--- src/rtl/alu_ctrl_pkg.sv ---
// Shared definitions for the two-requester ALU scheduler: controller states,
// the opcode map understood by the attached ALU, and flag bit positions.
package alu_ctrl_pkg;

    typedef enum logic [1:0] {
        IDLE = 2'd0,
        WAIT = 2'd1,
        RESP = 2'd2
    } state_t;

    localparam logic [3:0] OP_ADD   = 4'd0;
    localparam logic [3:0] OP_SUB   = 4'd1;
    localparam logic [3:0] OP_AND   = 4'd2;
    localparam logic [3:0] OP_OR    = 4'd3;
    localparam logic [3:0] OP_XOR   = 4'd4;
    localparam logic [3:0] OP_PASSA = 4'd5;
    localparam logic [3:0] OP_PASSB = 4'd6;
    localparam logic [3:0] OP_SHL   = 4'd7;
    localparam logic [3:0] OP_SHR   = 4'd8;
    localparam logic [3:0] OP_NOT   = 4'd9;

    localparam int FLAG_C = 3;
    localparam int FLAG_N = 2;
    localparam int FLAG_V = 1;
    localparam int FLAG_Z = 0;

    // Turns a requester index into its one-hot bit in a 2-bit vector.
    function automatic logic [1:0] onehot2(input logic idx);
        return idx ? 2'b10 : 2'b01;
    endfunction

endpackage

--- src/rtl/rr_arbiter2.sv ---
// Two-way round-robin grant. A lone request always wins; when both requesters
// ask at once, the one that was not served last gets the grant.
module rr_arbiter2 (
    input  logic [1:0] req_valid,
    input  logic       last,
    output logic [1:0] grant
);

    // Pure combinational grant selection; one-hot or zero.
    always_comb begin
        grant = 2'b00;
        case (req_valid)
            2'b01:   grant = 2'b01;
            2'b10:   grant = 2'b10;
            2'b11:   grant = last ? 2'b01 : 2'b10;
            default: grant = 2'b00;
        endcase
    end

endmodule

--- src/rtl/alu_op_scheduler.sv ---
// Shares one registered, fixed-latency ALU between two requesters. One
// operation is in flight at a time; its result and flags are returned to the
// requester that issued it over a valid/ready response channel.
module alu_op_scheduler
    import alu_ctrl_pkg::*;
#(
    parameter int W       = 8,
    parameter int ALU_LAT = 2,
    parameter int NUM_OPS = 10
) (
    input  logic           clk,
    input  logic           reset,
    input  logic [1:0]     req_valid,
    output logic [1:0]     req_ready,
    input  logic [2*W-1:0] req_a,
    input  logic [2*W-1:0] req_b,
    input  logic [7:0]     req_op,
    output logic [1:0]     rsp_valid,
    input  logic [1:0]     rsp_ready,
    output logic [W-1:0]   rsp_data,
    output logic [3:0]     rsp_flags,
    output logic           rsp_err,
    output logic           busy,
    output logic [W-1:0]   alu_a,
    output logic [W-1:0]   alu_b,
    output logic [3:0]     alu_op,
    input  logic [W-1:0]   alu_result,
    input  logic [3:0]     alu_flags
);

    state_t       state;
    state_t       state_next;
    logic [3:0]   cnt;
    logic         owner;
    logic         last;
    logic         err_pending;
    logic [1:0]   grant;
    logic         accept;
    logic         sel;
    logic [W-1:0] sel_a;
    logic [W-1:0] sel_b;
    logic [3:0]   sel_op;
    logic         op_ok;

    rr_arbiter2 u_arb (
        .req_valid (req_valid),
        .last      (last),
        .grant     (grant)
    );

    // Request-side view: grant is only offered while idle, and the winner's
    // operands are steered out for loading on the accept edge.
    always_comb begin
        req_ready = (state == IDLE) ? grant : 2'b00;
        accept    = |(req_valid & req_ready);
        sel       = grant[1];
        sel_a     = sel ? req_a[2*W-1:W] : req_a[W-1:0];
        sel_b     = sel ? req_b[2*W-1:W] : req_b[W-1:0];
        sel_op    = sel ? req_op[7:4] : req_op[3:0];
        op_ok     = {1'b0, sel_op} < 5'(NUM_OPS);
        busy      = (state != IDLE);
        rsp_valid = (state == RESP) ? onehot2(owner) : 2'b00;
    end

    // Next-state selection; rejected opcodes pass through WAIT with a zero count.
    always_comb begin
        state_next = state;
        case (state)
            IDLE:    if (accept) state_next = WAIT;
            WAIT:    if (cnt == 4'd0) state_next = RESP;
            RESP:    if (rsp_ready[owner]) state_next = IDLE;
            default: state_next = IDLE;
        endcase
    end

    // State register.
    always_ff @(posedge clk or negedge reset) begin
        if (!reset) state <= IDLE;
        else        state <= state_next;
    end

    // Operand, countdown, ownership and response capture registers.
    always_ff @(posedge clk or negedge reset) begin
        if (!reset) begin
            cnt         <= 4'd0;
            owner       <= 1'b0;
            last        <= 1'b1;
            err_pending <= 1'b0;
            alu_a       <= '0;
            alu_b       <= '0;
            alu_op      <= 4'd0;
            rsp_data    <= '0;
            rsp_flags   <= 4'd0;
            rsp_err     <= 1'b0;
        end else begin
            case (state)
                IDLE: begin
                    if (accept) begin
                        owner <= sel;
                        if (op_ok) begin
                            alu_a       <= sel_a;
                            alu_b       <= sel_b;
                            alu_op      <= sel_op;
                            cnt         <= 4'(ALU_LAT);
                            err_pending <= 1'b0;
                        end else begin
                            cnt         <= 4'd0;
                            err_pending <= 1'b1;
                        end
                    end
                end
                WAIT: begin
                    if (cnt == 4'd0) begin
                        rsp_data  <= err_pending ? '0 : alu_result;
                        rsp_flags <= err_pending ? 4'd0 : alu_flags;
                        rsp_err   <= err_pending;
                    end else begin
                        cnt <= cnt - 4'd1;
                    end
                end
                RESP: begin
                    if (rsp_ready[owner]) last <= owner;
                end
                default: begin
                    cnt <= 4'd0;
                end
            endcase
        end
    end

endmodule

--- config.mk ---
export PLATFORM = asap7
export DESIGN_NAME = alu_op_scheduler
export DESIGN_NICKNAME = d
export VERILOG_FILES = /design/src/rtl/alu_ctrl_pkg.sv /design/src/rtl/rr_arbiter2.sv /design/src/rtl/alu_op_scheduler.sv
export SDC_FILE = /design/constraint.sdc
export NUM_CORES = 1
export LEC_CHECK = 0
export BUFFER_PORTS_ARGS = -buffer_cell BUFx3_ASAP7_75t_R
export CAP_MARGIN = 20
export CORE_MARGIN = 1.2
export CORE_UTILIZATION = 47
export CORNER = TC
export DETAILED_ROUTE_END_ITERATION = 12
export MAX_ROUTING_LAYER = M5
export PLACE_DENSITY = 0.79
export SLEW_MARGIN = 20
export SYNTH_ARGS = -nofsm -noshare
export SYNTH_HDL_FRONTEND = slang
export SYNTH_HIERARCHICAL = 1
export SYNTH_MINIMUM_KEEP_SIZE = 0
export SYNTH_SLANG_ARGS = --single-unit
--- constraint.sdc ---
# times in ps, capacitances in fF
create_clock -name clk -period 250 [get_ports clk]
set_input_delay 37.5 -clock clk [delete_from_list [all_inputs] [get_ports clk]]
set_output_delay 37.5 -clock clk [all_outputs]
set_load 0.5 [all_outputs]
Yosys cells after proc, flatten, opt, wreduce, memory -nomap -nowiden. Cells that the tools add are included.

Add/subtract/negate cells: 1. Order comparisons: 2. Eq/ne operators: 9. Mux-type cells: 21. Bitwise gates (word level): 2. Reduce and logical (&&, ||, !) cells: 10.

Operators with widths (number): $mux W8 (3); $mux W2 (8); $mux W4 (4); $pmux W2 S3 (2); $pmux W4 S3 (1); $reduce_and A3 Y1 (3); $eq A2 B2 Y1 const B (3); $ne A2 B2 Y1 const B (3); $reduce_and A2 Y1 (3); $eq A2 B1 Y1 const B (2); $logic_not A4 Y1 (1); $lt A4 B4 Y1 const B (1); $sub A4 B1 Y4 const B (1); $mux W1 (3); $and A2 B2 Y2 (1); $logic_not A2 Y1 (1); $lt A1 B2 Y1 const B (1); $ne A2 B1 Y1 const B (1); $reduce_bool A2 Y1 (1); $reduce_or A2 Y1 (1); $not A1 Y1 (1).

Register bits after elaboration: 42. Input port bits: 58. Output and inout port bits: 38. Word-level logic and storage cells: 56.

Longest topological paths before layout. Gate-level depths: netlist (run 1).

Depth in word-level cells: 7. Gate-level depth with buffers: 8. Mapped depth without buffers: 6.

Hierarchy. The synthesis (run 1) kept the hierarchy.

Modules (own cells, without submodules): alu_op_scheduler (instances 1, cells an instance 252, area an instance 35.459 um2, sequential area each 15.921 um2); rr_arbiter2 (instances 1, cells an instance 3, area an instance 0.277 um2, sequential area each 0.000 um2).

Worst setup path before layout (run 1). OpenSTA, ideal clock, no wires.

Path type: register -> register. Start: reg last. End: reg alu_a[7]. Setup time: 18.8 ps. Arrival: 246.1 ps. Required time: 231.2 ps. Path slack: -14.9 ps. Stages on the path, launching flop included: 9. Clock period less this slack: 264.9 ps. Cells stage by stage: DFFASRHQNx1 INVx1 AOI21x1 AND2x2 AO32x1 BUFx6f NOR2x2 BUFx6f OA21x2.

Word-level cells in the longest chain between the ends: 6. Elaborated cells between the ends (all ways): 9. Classes of those cells: 1 x order compare; 5 x mux; 1 x bitwise; 2 x reduce/logical.

RTL lines: start, declared (line alu_op_scheduler.sv:35) `logic last;`; start signal, assigned (line alu_op_scheduler.sv:122) `if (rsp_ready[owner]) last <= owner;`; $mux W2 * (line rr_arbiter2.sv:15) `2'b11: grant = last ? 2'b01 : 2'b10;`; $pmux W2 S3 * (line rr_arbiter2.sv:12) `case (req_valid)`; named net grant[1] (line alu_op_scheduler.sv:37) `logic [1:0] grant;`; branches (longest 4 deep; another with $lt A4 B4 Y1); end signal, assigned (line alu_op_scheduler.sv:101) `alu_a <= sel_a;`; end, declared (line alu_op_scheduler.sv:24) `output logic [W-1:0] alu_a,`.

Mark *: on every way through the listed nets, which the timed path passes. A chain may end at the register's enable or synchronous reset.

Worst setup path in the final report (run 1).
Start: reg last. End: out req_ready[1].

Word-level cells in the longest chain between the ends: 3.

RTL lines: $mux W2 (line rr_arbiter2.sv:15); $pmux W2 S3 (line rr_arbiter2.sv:12); named net grant[1] (line alu_op_scheduler.sv:37); $mux W2 (line alu_op_scheduler.sv:54) `req_ready = (state == IDLE) ? grant : 2'b00;`; end, declared (line alu_op_scheduler.sv:14) `output logic [1:0] req_ready,`.

The timed path passes the listed nets, and every way through them passes these cells.

==> impl_metrics.json, run 1 <==
{
  "first_pass_iters": 3,
  "fillCellCount": 400,
  "die_h_um": 11.1,
  "clkLatencyLatePin_ps": 55,
  "p_leak_uw": 0.0388,
  "ir_drop_mv": 4.92,
  "p_int_uw": 725,
  "status": "complete, but fails checks",
  "drc": 0,
  "synth-warning-count": 33,
  "powerDensity_mw_per_mm2": 22300,
  "grt_max_degree": 43,
  "cap_violations": 0,
  "yosysTopAreaCell": "DFFASRHQNx1",
  "grt_pass1_vias": 2736,
  "post-place-cells": 458,
  "syn_inst": 255,
  "tightest_slew_ps": 135,
  "cp-start-kind": "flop",
  "synthTopCellsByArea": "DFFASRHQNx1 45%, AOI21x1 9.8%, OA21x2 6.0%",
  "postLayoutCoreUtil": 0.688,
  "final_area_um2": 49.8,
  "path_clk_slew_ps": 40,
  "grt_pass1_wl_um": 1300,
  "multiInputGateArea_um2": 15.3,
  "dp_hpwl_um": 633,
  "power.share.sequential": 0.346,
  "crit_top_cell": "BUFx3",
  "timing.final.crit_period_ps": 262,
  "worstPathMaxFanout": 3,
  "vias_per_cell": 5.97,
  "hold_violations": 0,
  "swShare": 0.347,
  "rsz0062_at_grt": "yes",
  "area_delta_synth_final_pct": 39.3,
  "cp_slowest_stage_delay_ps": 70,
  "stdcell_count": 483,
  "drt_iter0_drc": 43,
  "drv_slew": 0,
  "cts_root_buf": "BUFx2",
  "critical_path_arrival_ps": 224,
  "regArea_um2": 15.9,
  "wire_per_inst_um": 1.68,
  "overflow": 0,
  "final_cell_mix": "113 x BUFx3, 42 x DFFASRHQNx1, 42 x TIEHIx1, 40 x INVx1, 30 x AOI21x1",
  "grt_use_total": 0.106,
  "pin_count": 96,
  "crit_required_ps": 213,
  "cts_buffers": 5,
  "final_nets": 478,
  "gp_congestion": 0.559,
  "layout-drive-gt1-share": 0.485,
  "finClkSkew_ps": 5.08,
  "finalSetupViolations": 21,
  "path_class": "reg2out",
  "crit_slowest_cell": "DFFASRHQNx1",
  "power_frac_clock": 0.108,
  "min_period_over_period": 1.05,
  "htree_levels": 2,
  "ys_ff_latch": 42,
  "start_util": 0.494,
  "cts_buffer_depth": 2,
  "die_width_um": 11.1,
  "netlist_area_um2": 35.7,
  "end_kind": "primary output",
  "synth_top_area_frac": 0.446,
  "synth_area_per_cell_um2": 0.140,
  "fmax_ghz": 3.82,
  "synth.distinct_cells": 29,
  "slew_headroom": 0.577,
  "p_comb_frac": 0.545,
  "violations": "setup timing",
  "drt-total-wl_um": 810,
  "final_common_cell": "BUFx3",
  "p_switching_uw": 386,
  "coreArea_um2": 72.3,
  "port_buffers": 95,
  "cts_sinks": 42,
  "path_cells": "INVx2 > AOI21x1 > BUFx3 > AND3x1 > BUFx3",
  "num_rows": 31,
  "power_uw": 1110,
  "dieArea_um2": 124,
  "antenna_left": 0,
  "dpl_cell_area_um2": 47.3,
  "n_antenna_cell": 0,
  "cts_tree": "built",
  "ys_seq_area_frac": 0.446,
  "holdCritPathClass": "in2reg",
  "num_vias": 2885,
  "setup_slack_ps": -11.7
}
## per-stage QoR
stage          setup WS [ps]  hold slack [ps]  setup TNS (ps)
2_1_floorplan          -7.69             10.8            -140
3_3_place_gp           0.183             57.3               0
3_5_place_dp           -4.28             58.3           -53.3
4_1_cts                -14.4             1.31            -180
5_1_grt                -22.7             5.51            -334
6_report               -11.7             6.38            -123
## flip-flops by register name (all words and copies together), names as in the netlist
register,flops
last,1
alu_a,8
rsp_err,1
alu_b,8
alu_op,4
cnt,4
state,2
rsp_flags,4
err_pending,1
owner,1
rsp_data,8
## cell families after synthesis
family / share of synthesized area
buffers and inverters: 0.125
other: 0.00122
AO/OA/AOI/OAI: 0.251
flip-flops: 0.446
AND/OR/NAND/NOR: 0.177
## worst paths after layout
check	from	to	slack, ps	depth (start not counted)
setup reg to reg	last	alu_b[7]	-8	8
max in group asynchronous	reset	last	180	2
min in group asynchronous	reset	alu_a[3]	8	2
hold reg to reg	rsp_data[3]	rsp_data[3]	55	1
hold / removal	req_valid[0]	owner	6	3
setup / recovery	last	req_ready[1]	-12	5
## cell type report
class / instances / area share
Timing Repair Buffer: 135 / 0.244
Sequential cell: 42 / 0.320
Clock buffer: 7 / 0.0149
Multi-Input combinational cell: 151 / 0.308
Tap cell: 62 / 0.0363
Tie cell: 42 / 0.0369
Inverter: 43 / 0.0387
Clock inverter: 1 / 0.00176
## synthesized netlist by cell type, drive strengths merged
cell	count
INV	43
TIEHI	1
NAND2	8
OR2	6
OAI21	2
AO32	4
AND4	1
OA21	21
AND5	1
AND3	6
BUF	18
NOR2	1
AND2	23
OA22	1
AO221	1
AOI21	30
OR3	21
DFFASRHQN	42
AO21	23
AOI22	1
OAI22	1
## worst max-delay path: cells and delay by family, from the launching register on
| kind | cells | cell delay, ps |
|---|---|---|
| simple gates | 1 | 26 |
| flops | 1 | 70 |
| buf+inv | 3 | 55 |
| compound gates | 1 | 18 |
## metal layers
metal,vias up,GRT usage,routed length [um]
M7,-,-,0
M6,0,-,0
M5,0,0.0390,57
M4,54,0.0224,75
M3,187,0.153,369
M2,1525,0.185,307
M1,1119,-,-
## power by group through the flow
stage | Clock [uW] | Combinational, uW | Sequential, uW
final | 120 | 606 | 385
after global routing | 126 | 640 | 391
after CTS | 121 | 605 | 385
after detailed placement | 0 | 586 | 396
after global placement | 0 | 580 | 393
after floorplan | 0 | 407 | 389
## timing repair
action	4_1_cts	5_1_grt
pin swaps	2	2
setup endpoints to repair	25	29
resized for setup	5	4
hold buffers	13	1
setup buffers	3	0
endpoints found under the hold margin	51	1
No activity file was read; power rests on OpenSTA's default activity.
==> run 2, diff against run 1 <==
- CORE_MARGIN: 1.2 -> default
==> impl_metrics.json, run 2 (synthesis gave the netlist of run 1 again) <==
{
  "min_period_over_period": 1.07,
  "wl_m3_um": 391,
  "fillCellCount": 393,
  "port_buffers": 95,
  "grt_use_total": 0.115,
  "path_cells": "INVx2 > AOI21x1 > BUFx3 > AOI22x1 > OR2x6 > BUFx4 > OR3x1 > OA21x2",
  "finClkSkew_ps": 5.36,
  "holdCritPathClass": "in2reg",
  "final_common_cell": "BUFx3",
  "gp_congestion": 0.565,
  "setup_slack_ps": -18.7,
  "cts_buffers": 5,
  "stdcell_count": 485,
  "cap_violations": 0,
  "start_util": 0.494,
  "wire_per_inst_um": 1.67,
  "critical_path_arrival_ps": 307,
  "finalSetupViolations": 27,
  "crit_slowest_cell": "DFFASRHQNx1",
  "n_antenna_cell": 0,
  "whs_ps": 4.31,
  "dr_wl_m4_um": 79,
  "grt_max_degree": 43,
  "pin_count": 96,
  "layout-drive-gt1-share": 0.489,
  "worstPathMaxFanout": 5,
  "coreArea_um2": 72.3,
  "timing.final.crit_period_ps": 269,
  "wl_m2_um": 285,
  "clkLatencyLatePin_ps": 55,
  "cp_num_buf_inv": 3,
  "area_delta_synth_final_pct": 40.1,
  "die_h_um": 10.7,
  "cts_sinks": 42,
  "cts_buffer_depth": 2,
  "path_delay_family": "flip-flops",
  "first_pass_iters": 4,
  "hold_violations": 0,
  "num_rows": 31,
  "path_clk_slew_ps": 40,
  "reg2reg_slack_ps": -19,
  "dieArea_um2": 115,
  "cp-start-kind": "flop",
  "overflow": 0,
  "multiInputGateArea_um2": 15.5,
  "grt_pass1_vias": 2837,
  "postLayoutCoreUtil": 0.692,
  "powerDensity_mw_per_mm2": 22000,
  "cts_tree": "built",
  "drt_iter0_drc": 39,
  "p_leak_uw": 0.0394,
  "path_class": "reg2reg",
  "crit_required_ps": 289,
  "antenna_left": 0,
  "htree_levels": 2,
  "top_regs": "alu_a (8), alu_b (8), rsp_data (8)",
  "cts_root_buf": "BUFx2",
  "final_cell_mix": "112 x BUFx3, 42 x DFFASRHQNx1, 42 x TIEHIx1, 40 x INVx1, 30 x AOI21x1",
  "post-place-cells": 457,
  "drv_slew": 0,
  "grt_pass1_wl_um": 1290,
  "rsz0062_at_grt": "yes",
  "final_nets": 480,
  "regArea_um2": 15.9,
  "status": "complete, but fails checks",
  "fmax_ghz": 3.72,
  "num_vias": 2903,
  "cp_slowest_stage_delay_ps": 73,
  "die_width_um": 10.7,
  "drt-total-wl_um": 809,
  "dp_hpwl_um": 616,
  "slew_headroom": 0.587,
  "tightest_slew_ps": 132,
  "end_kind": "flop",
  "vias_per_cell": 5.99,
  "violations": "setup timing",
  "drc": 0,
  "ir_drop_mv": 5.02
}
==> run 2: stage by stage <==
step                      TNS (ps)  setup WS, ps  power, uW  area, um2
after CTS                     -255         -18.3       1090       49.5
after floorplan               -140         -7.69        795       37.5
after global placement       -2.46        -0.407        971       47.4
after global routing          -543         -26.5       1150       50.1
final                         -352         -18.7       1100       50.1
after detailed placement     -78.5         -5.34        981       47.4
==> run 2: layout make-up <==
| class | count | area share |
|---|---|---|
| repair buffers | 136 | 0.248 |
| inverters | 43 | 0.0384 |
| flip-flops and latches | 42 | 0.318 |
| tie cells | 42 | 0.0367 |
| clock buffers | 6 | 0.0108 |
| well taps | 62 | 0.0361 |
| clock inverters | 2 | 0.00291 |
| multi-input cells | 152 | 0.309 |
==> run 2: power by group <==
part,switching [uW],internal (uW)
Sequential,55.8,337
Combinational,267,341
Clock,65.6,37.1
==> run 2: final timing paths <==
| path | depth (start not counted) | start | end |
|---|---|---|---|
| worst max-delay path | 8 | last | alu_op[1] |
| worst min-delay path | 3 | rsp_ready[0] | state[1] |
| worst max register to register | 8 | last | alu_op[1] |
| worst min register to register | 1 | rsp_data[7] | rsp_data[7] |
| max in group asynchronous | 2 | reset | last |
| min in group asynchronous | 2 | reset | alu_a[3] |
==> run 2: layer usage <==
layer,vias to the layer above,GRT usage,part of all wire
M4,58,0.0260,0.098
M1,1124,-,-
M6,0,-,0
M3,192,0.179,0.48
M7,-,-,0
M5,0,0.0458,0.064
M2,1529,0.183,0.35
==> run 2: worst reg2reg max path: cells and delay by family, from the launching register on <==
kind / cells / stage delay [ps]
compound gates: 3 / 60
buf+inv: 3 / 73
flops: 1 / 73
simple gates: 2 / 46
==> run 2: what timing repair did <==
item,CTS,global route
endpoints found under the setup margin,25,29
setup buffers,2,2
pin swaps,1,6
gates resized for setup,7,4
endpoints found under the hold margin,53,0
hold buffers,13,0
cloned,1,2
==> run 3, diff against run 2 <==
- CORE_UTILIZATION: 47 -> 46
- PLACE_DENSITY: 0.79 -> 0.78
- SYNTH_HIERARCHICAL: 1 -> default
- SYNTH_MINIMUM_KEEP_SIZE: 0 -> default
==> impl_metrics.json, run 3 <==
{
  "status": "complete, but fails checks",
  "violations": "hold timing, setup timing",
  "cts_sinks": 42,
  "cts_tree": "built",
  "coreArea_um2": 71.0,
  "synth-warning-count": 1,
  "grt_max_degree": 29,
  "wire_per_inst_um": 1.65,
  "tightest_slew_ps": 112,
  "critical_path_arrival_ps": 222,
  "cp_slowest_stage_delay_ps": 68,
  "ys_async_sr_fraction": 1.00,
  "final_nets": 466,
  "p_leak_uw": 0.0383,
  "final_common_cell": "BUFx3",
  "grt_pass1_wl_um": 1240,
  "grt_use_total": 0.113,
  "end_kind": "primary output",
  "timing.final.crit_period_ps": 260,
  "port_buffers": 95,
  "wl_m2_um": 272,
  "drv_slew": 0,
  "hold_violations": 6,
  "htree_levels": 2,
  "crit_slowest_cell": "DFFASRHQNx1",
  "n_antenna_cell": 0,
  "yosysTopAreaCell": "DFFASRHQNx1",
  "slew_headroom": 0.650,
  "synth_commonest_cells": "42 x AND2x2, 42 x DFFASRHQNx1, 41 x INVx1",
  "p_comb_frac": 0.588,
  "pin_count": 96,
  "finalSetupViolations": 24,
  "num_vias": 2830,
  "top_regs": "alu_a (8), alu_b (8), rsp_data (8)",
  "finClkSkew_ps": 5.58,
  "die_h_um": 10.5,
  "synth.distinct_cells": 29,
  "dp_hpwl_um": 573,
  "holdCritPathClass": "in2async",
  "path_delay_family": "buffers and inverters",
  "overflow": 0,
  "swShare": 0.344,
  "min_period_over_period": 1.04,
  "cts_root_buf": "BUFx2",
  "reg2reg_depth": 7,
  "antenna_left": 0,
  "power_frac_clock": 0.104,
  "vias_per_cell": 6.01,
  "final_cell_mix": "115 x BUFx3, 42 x AND2x2, 42 x DFFASRHQNx1, 42 x TIEHIx1, 40 x INVx1",
  "drt_iter0_drc": 50,
  "drt-total-wl_um": 779,
  "powerDensity_mw_per_mm2": 24000,
  "fmax_ghz": 3.85,
  "reg2reg_slack_ps": -9,
  "gp_congestion": 0.565,
  "ir_drop_mv": 6.91,
  "yosys.area_share.simple": 0.260,
  "syn_inst": 245,
  "synth_fa_ha_area_frac": 0,
  "ys_seq_area_frac": 0.477,
  "cts_buffer_depth": 2,
  "first_pass_iters": 4,
  "power.share.sequential": 0.308,
  "p_int_uw": 763,
  "ys_ff_latch": 42,
  "synth_area_per_cell_um2": 0.136,
  "r2r-start": "state[0]",
  "synth_comb_area_leader": "simple AND/OR/NAND/NOR gates",
  "die_width_um": 10.5,
  "cts_buffers": 5,
  "synth-xor-area-share": 0,
  "crit_top_cell": "BUFx3",
  "worstPathMaxFanout": 5,
  "p_switching_uw": 400,
  "path_clk_slew_ps": 38,
  "cp_num_buf_inv": 4,
  "fillCellCount": 404,
  "post-place-cells": 444,
  "grt_pass1_vias": 2779,
  "synth_compound_area_frac": 0.166,
  "whs_ps": -2.40,
  "setup_slack_ps": -9.62,
  "synth_top_area_frac": 0.477,
  "worst_r2r_endpoint": "alu_b[7]",
  "dr_wl_m4_um": 84,
  "synth_flop_cell": "DFFASRHQNx1",
  "clkLatencyLatePin_ps": 55,
  "layout-drive-gt1-share": 0.526,
  "area_delta_synth_final_pct": 45.5,
  "stdcell_count": 471,
  "path_cells": "BUFx3 > INVx2 > BUFx6f > AND3x1 > BUFx3",
  "path_class": "reg2out",
  "dieArea_um2": 111,
  "cap_violations": 0,
  "cp-start-kind": "flop",
  "rsz0062_at_grt": "yes",
  "finalSetupTns_ps": -124,
  "start_util": 0.470,
  "crit_required_ps": 213,
  "power_uw": 1160,
  "netlist_area_um2": 33.4,
  "drc": 0,
  "wl_m3_um": 370,
  "num_rows": 31,
  "dp_slack_ps": -4.34,
  "synthTopCellsByArea": "DFFASRHQNx1 48%, AND2x2 11%, OA21x2 7.3%"
}
## run 3: metal layers
layer  part of all wire  global-route usage
M4                 0.11              0.0327
M3                 0.47               0.168
M2                 0.35               0.184
M7                    0                   -
M6                    0                   -
M5                0.065              0.0424
## run 3: through the flow
stage | hold WS (ps) | utilization | instance area (um2)
floorplan | 10.8 | - | 35.2
global placement | 50.3 | 0.640 | 45.4
detailed placement | 50.9 | 0.640 | 45.4
CTS | 0.209 | 0.664 | 47.1
global route | 0.151 | 0.684 | 48.5
finish | -2.40 | 0.684 | 48.5
## run 3: cell type report
class                      instances  area, um2  share of cell area
tap                               62       1.81              0.0372
clock inverter                     1     0.0729             0.00150
sequential                        42       15.9               0.328
multi-input combinational        149       14.6               0.302
inverter                          42       1.90              0.0391
timing repair buffer             126       11.6               0.239
clock buffer                       7      0.773              0.0159
tie                               42       1.84              0.0378
## run 3: logic make-up after synthesis
kind of cell | after synthesis
flops | 42
other cells | 1
buf+inv | 55
compound gates | 53
simple gates | 94
## run 3: worst reg2reg max path: stages (launching register included)
cell	delay (ps)
DFFASRHQNx1	68
BUFx3	26
INVx4	10
NOR2x2	10
OR3x2	54
BUFx6f	31
OR4x1	38
OA21x2	19
## run 3: worst max-delay path by stage
stage	startpoint	to	cells past startpoint
after floorplan	state[0]	alu_a[6]	6
after global placement	req_op[5]	cnt[1]	6
after detailed placement	req_op[5]	cnt[1]	6
after CTS	state[1]	rsp_valid[0]	5
after global routing	state[1]	rsp_valid[0]	5
final	state[1]	rsp_valid[0]	5
## run 3: power groups by stage
stage / sequential (uW) / clock (uW) / combinational, uW
2_1_floorplan: 361 / 0 / 397
3_3_place_gp: 365 / 0 / 590
3_5_place_dp: 366 / 0 / 597
4_1_cts: 359 / 121 / 626
5_1_grt: 363 / 126 / 718
6_report: 358 / 121 / 684
## run 3: repair_timing
item                       4_1_cts  5_1_grt
gates resized for setup          7       13
hold buffers                     1        0
setup endpoints to repair        4       34
setup buffers                    6        8
pin swaps                       15        2
gates cloned                     1        4
hold endpoints to repair        27        0
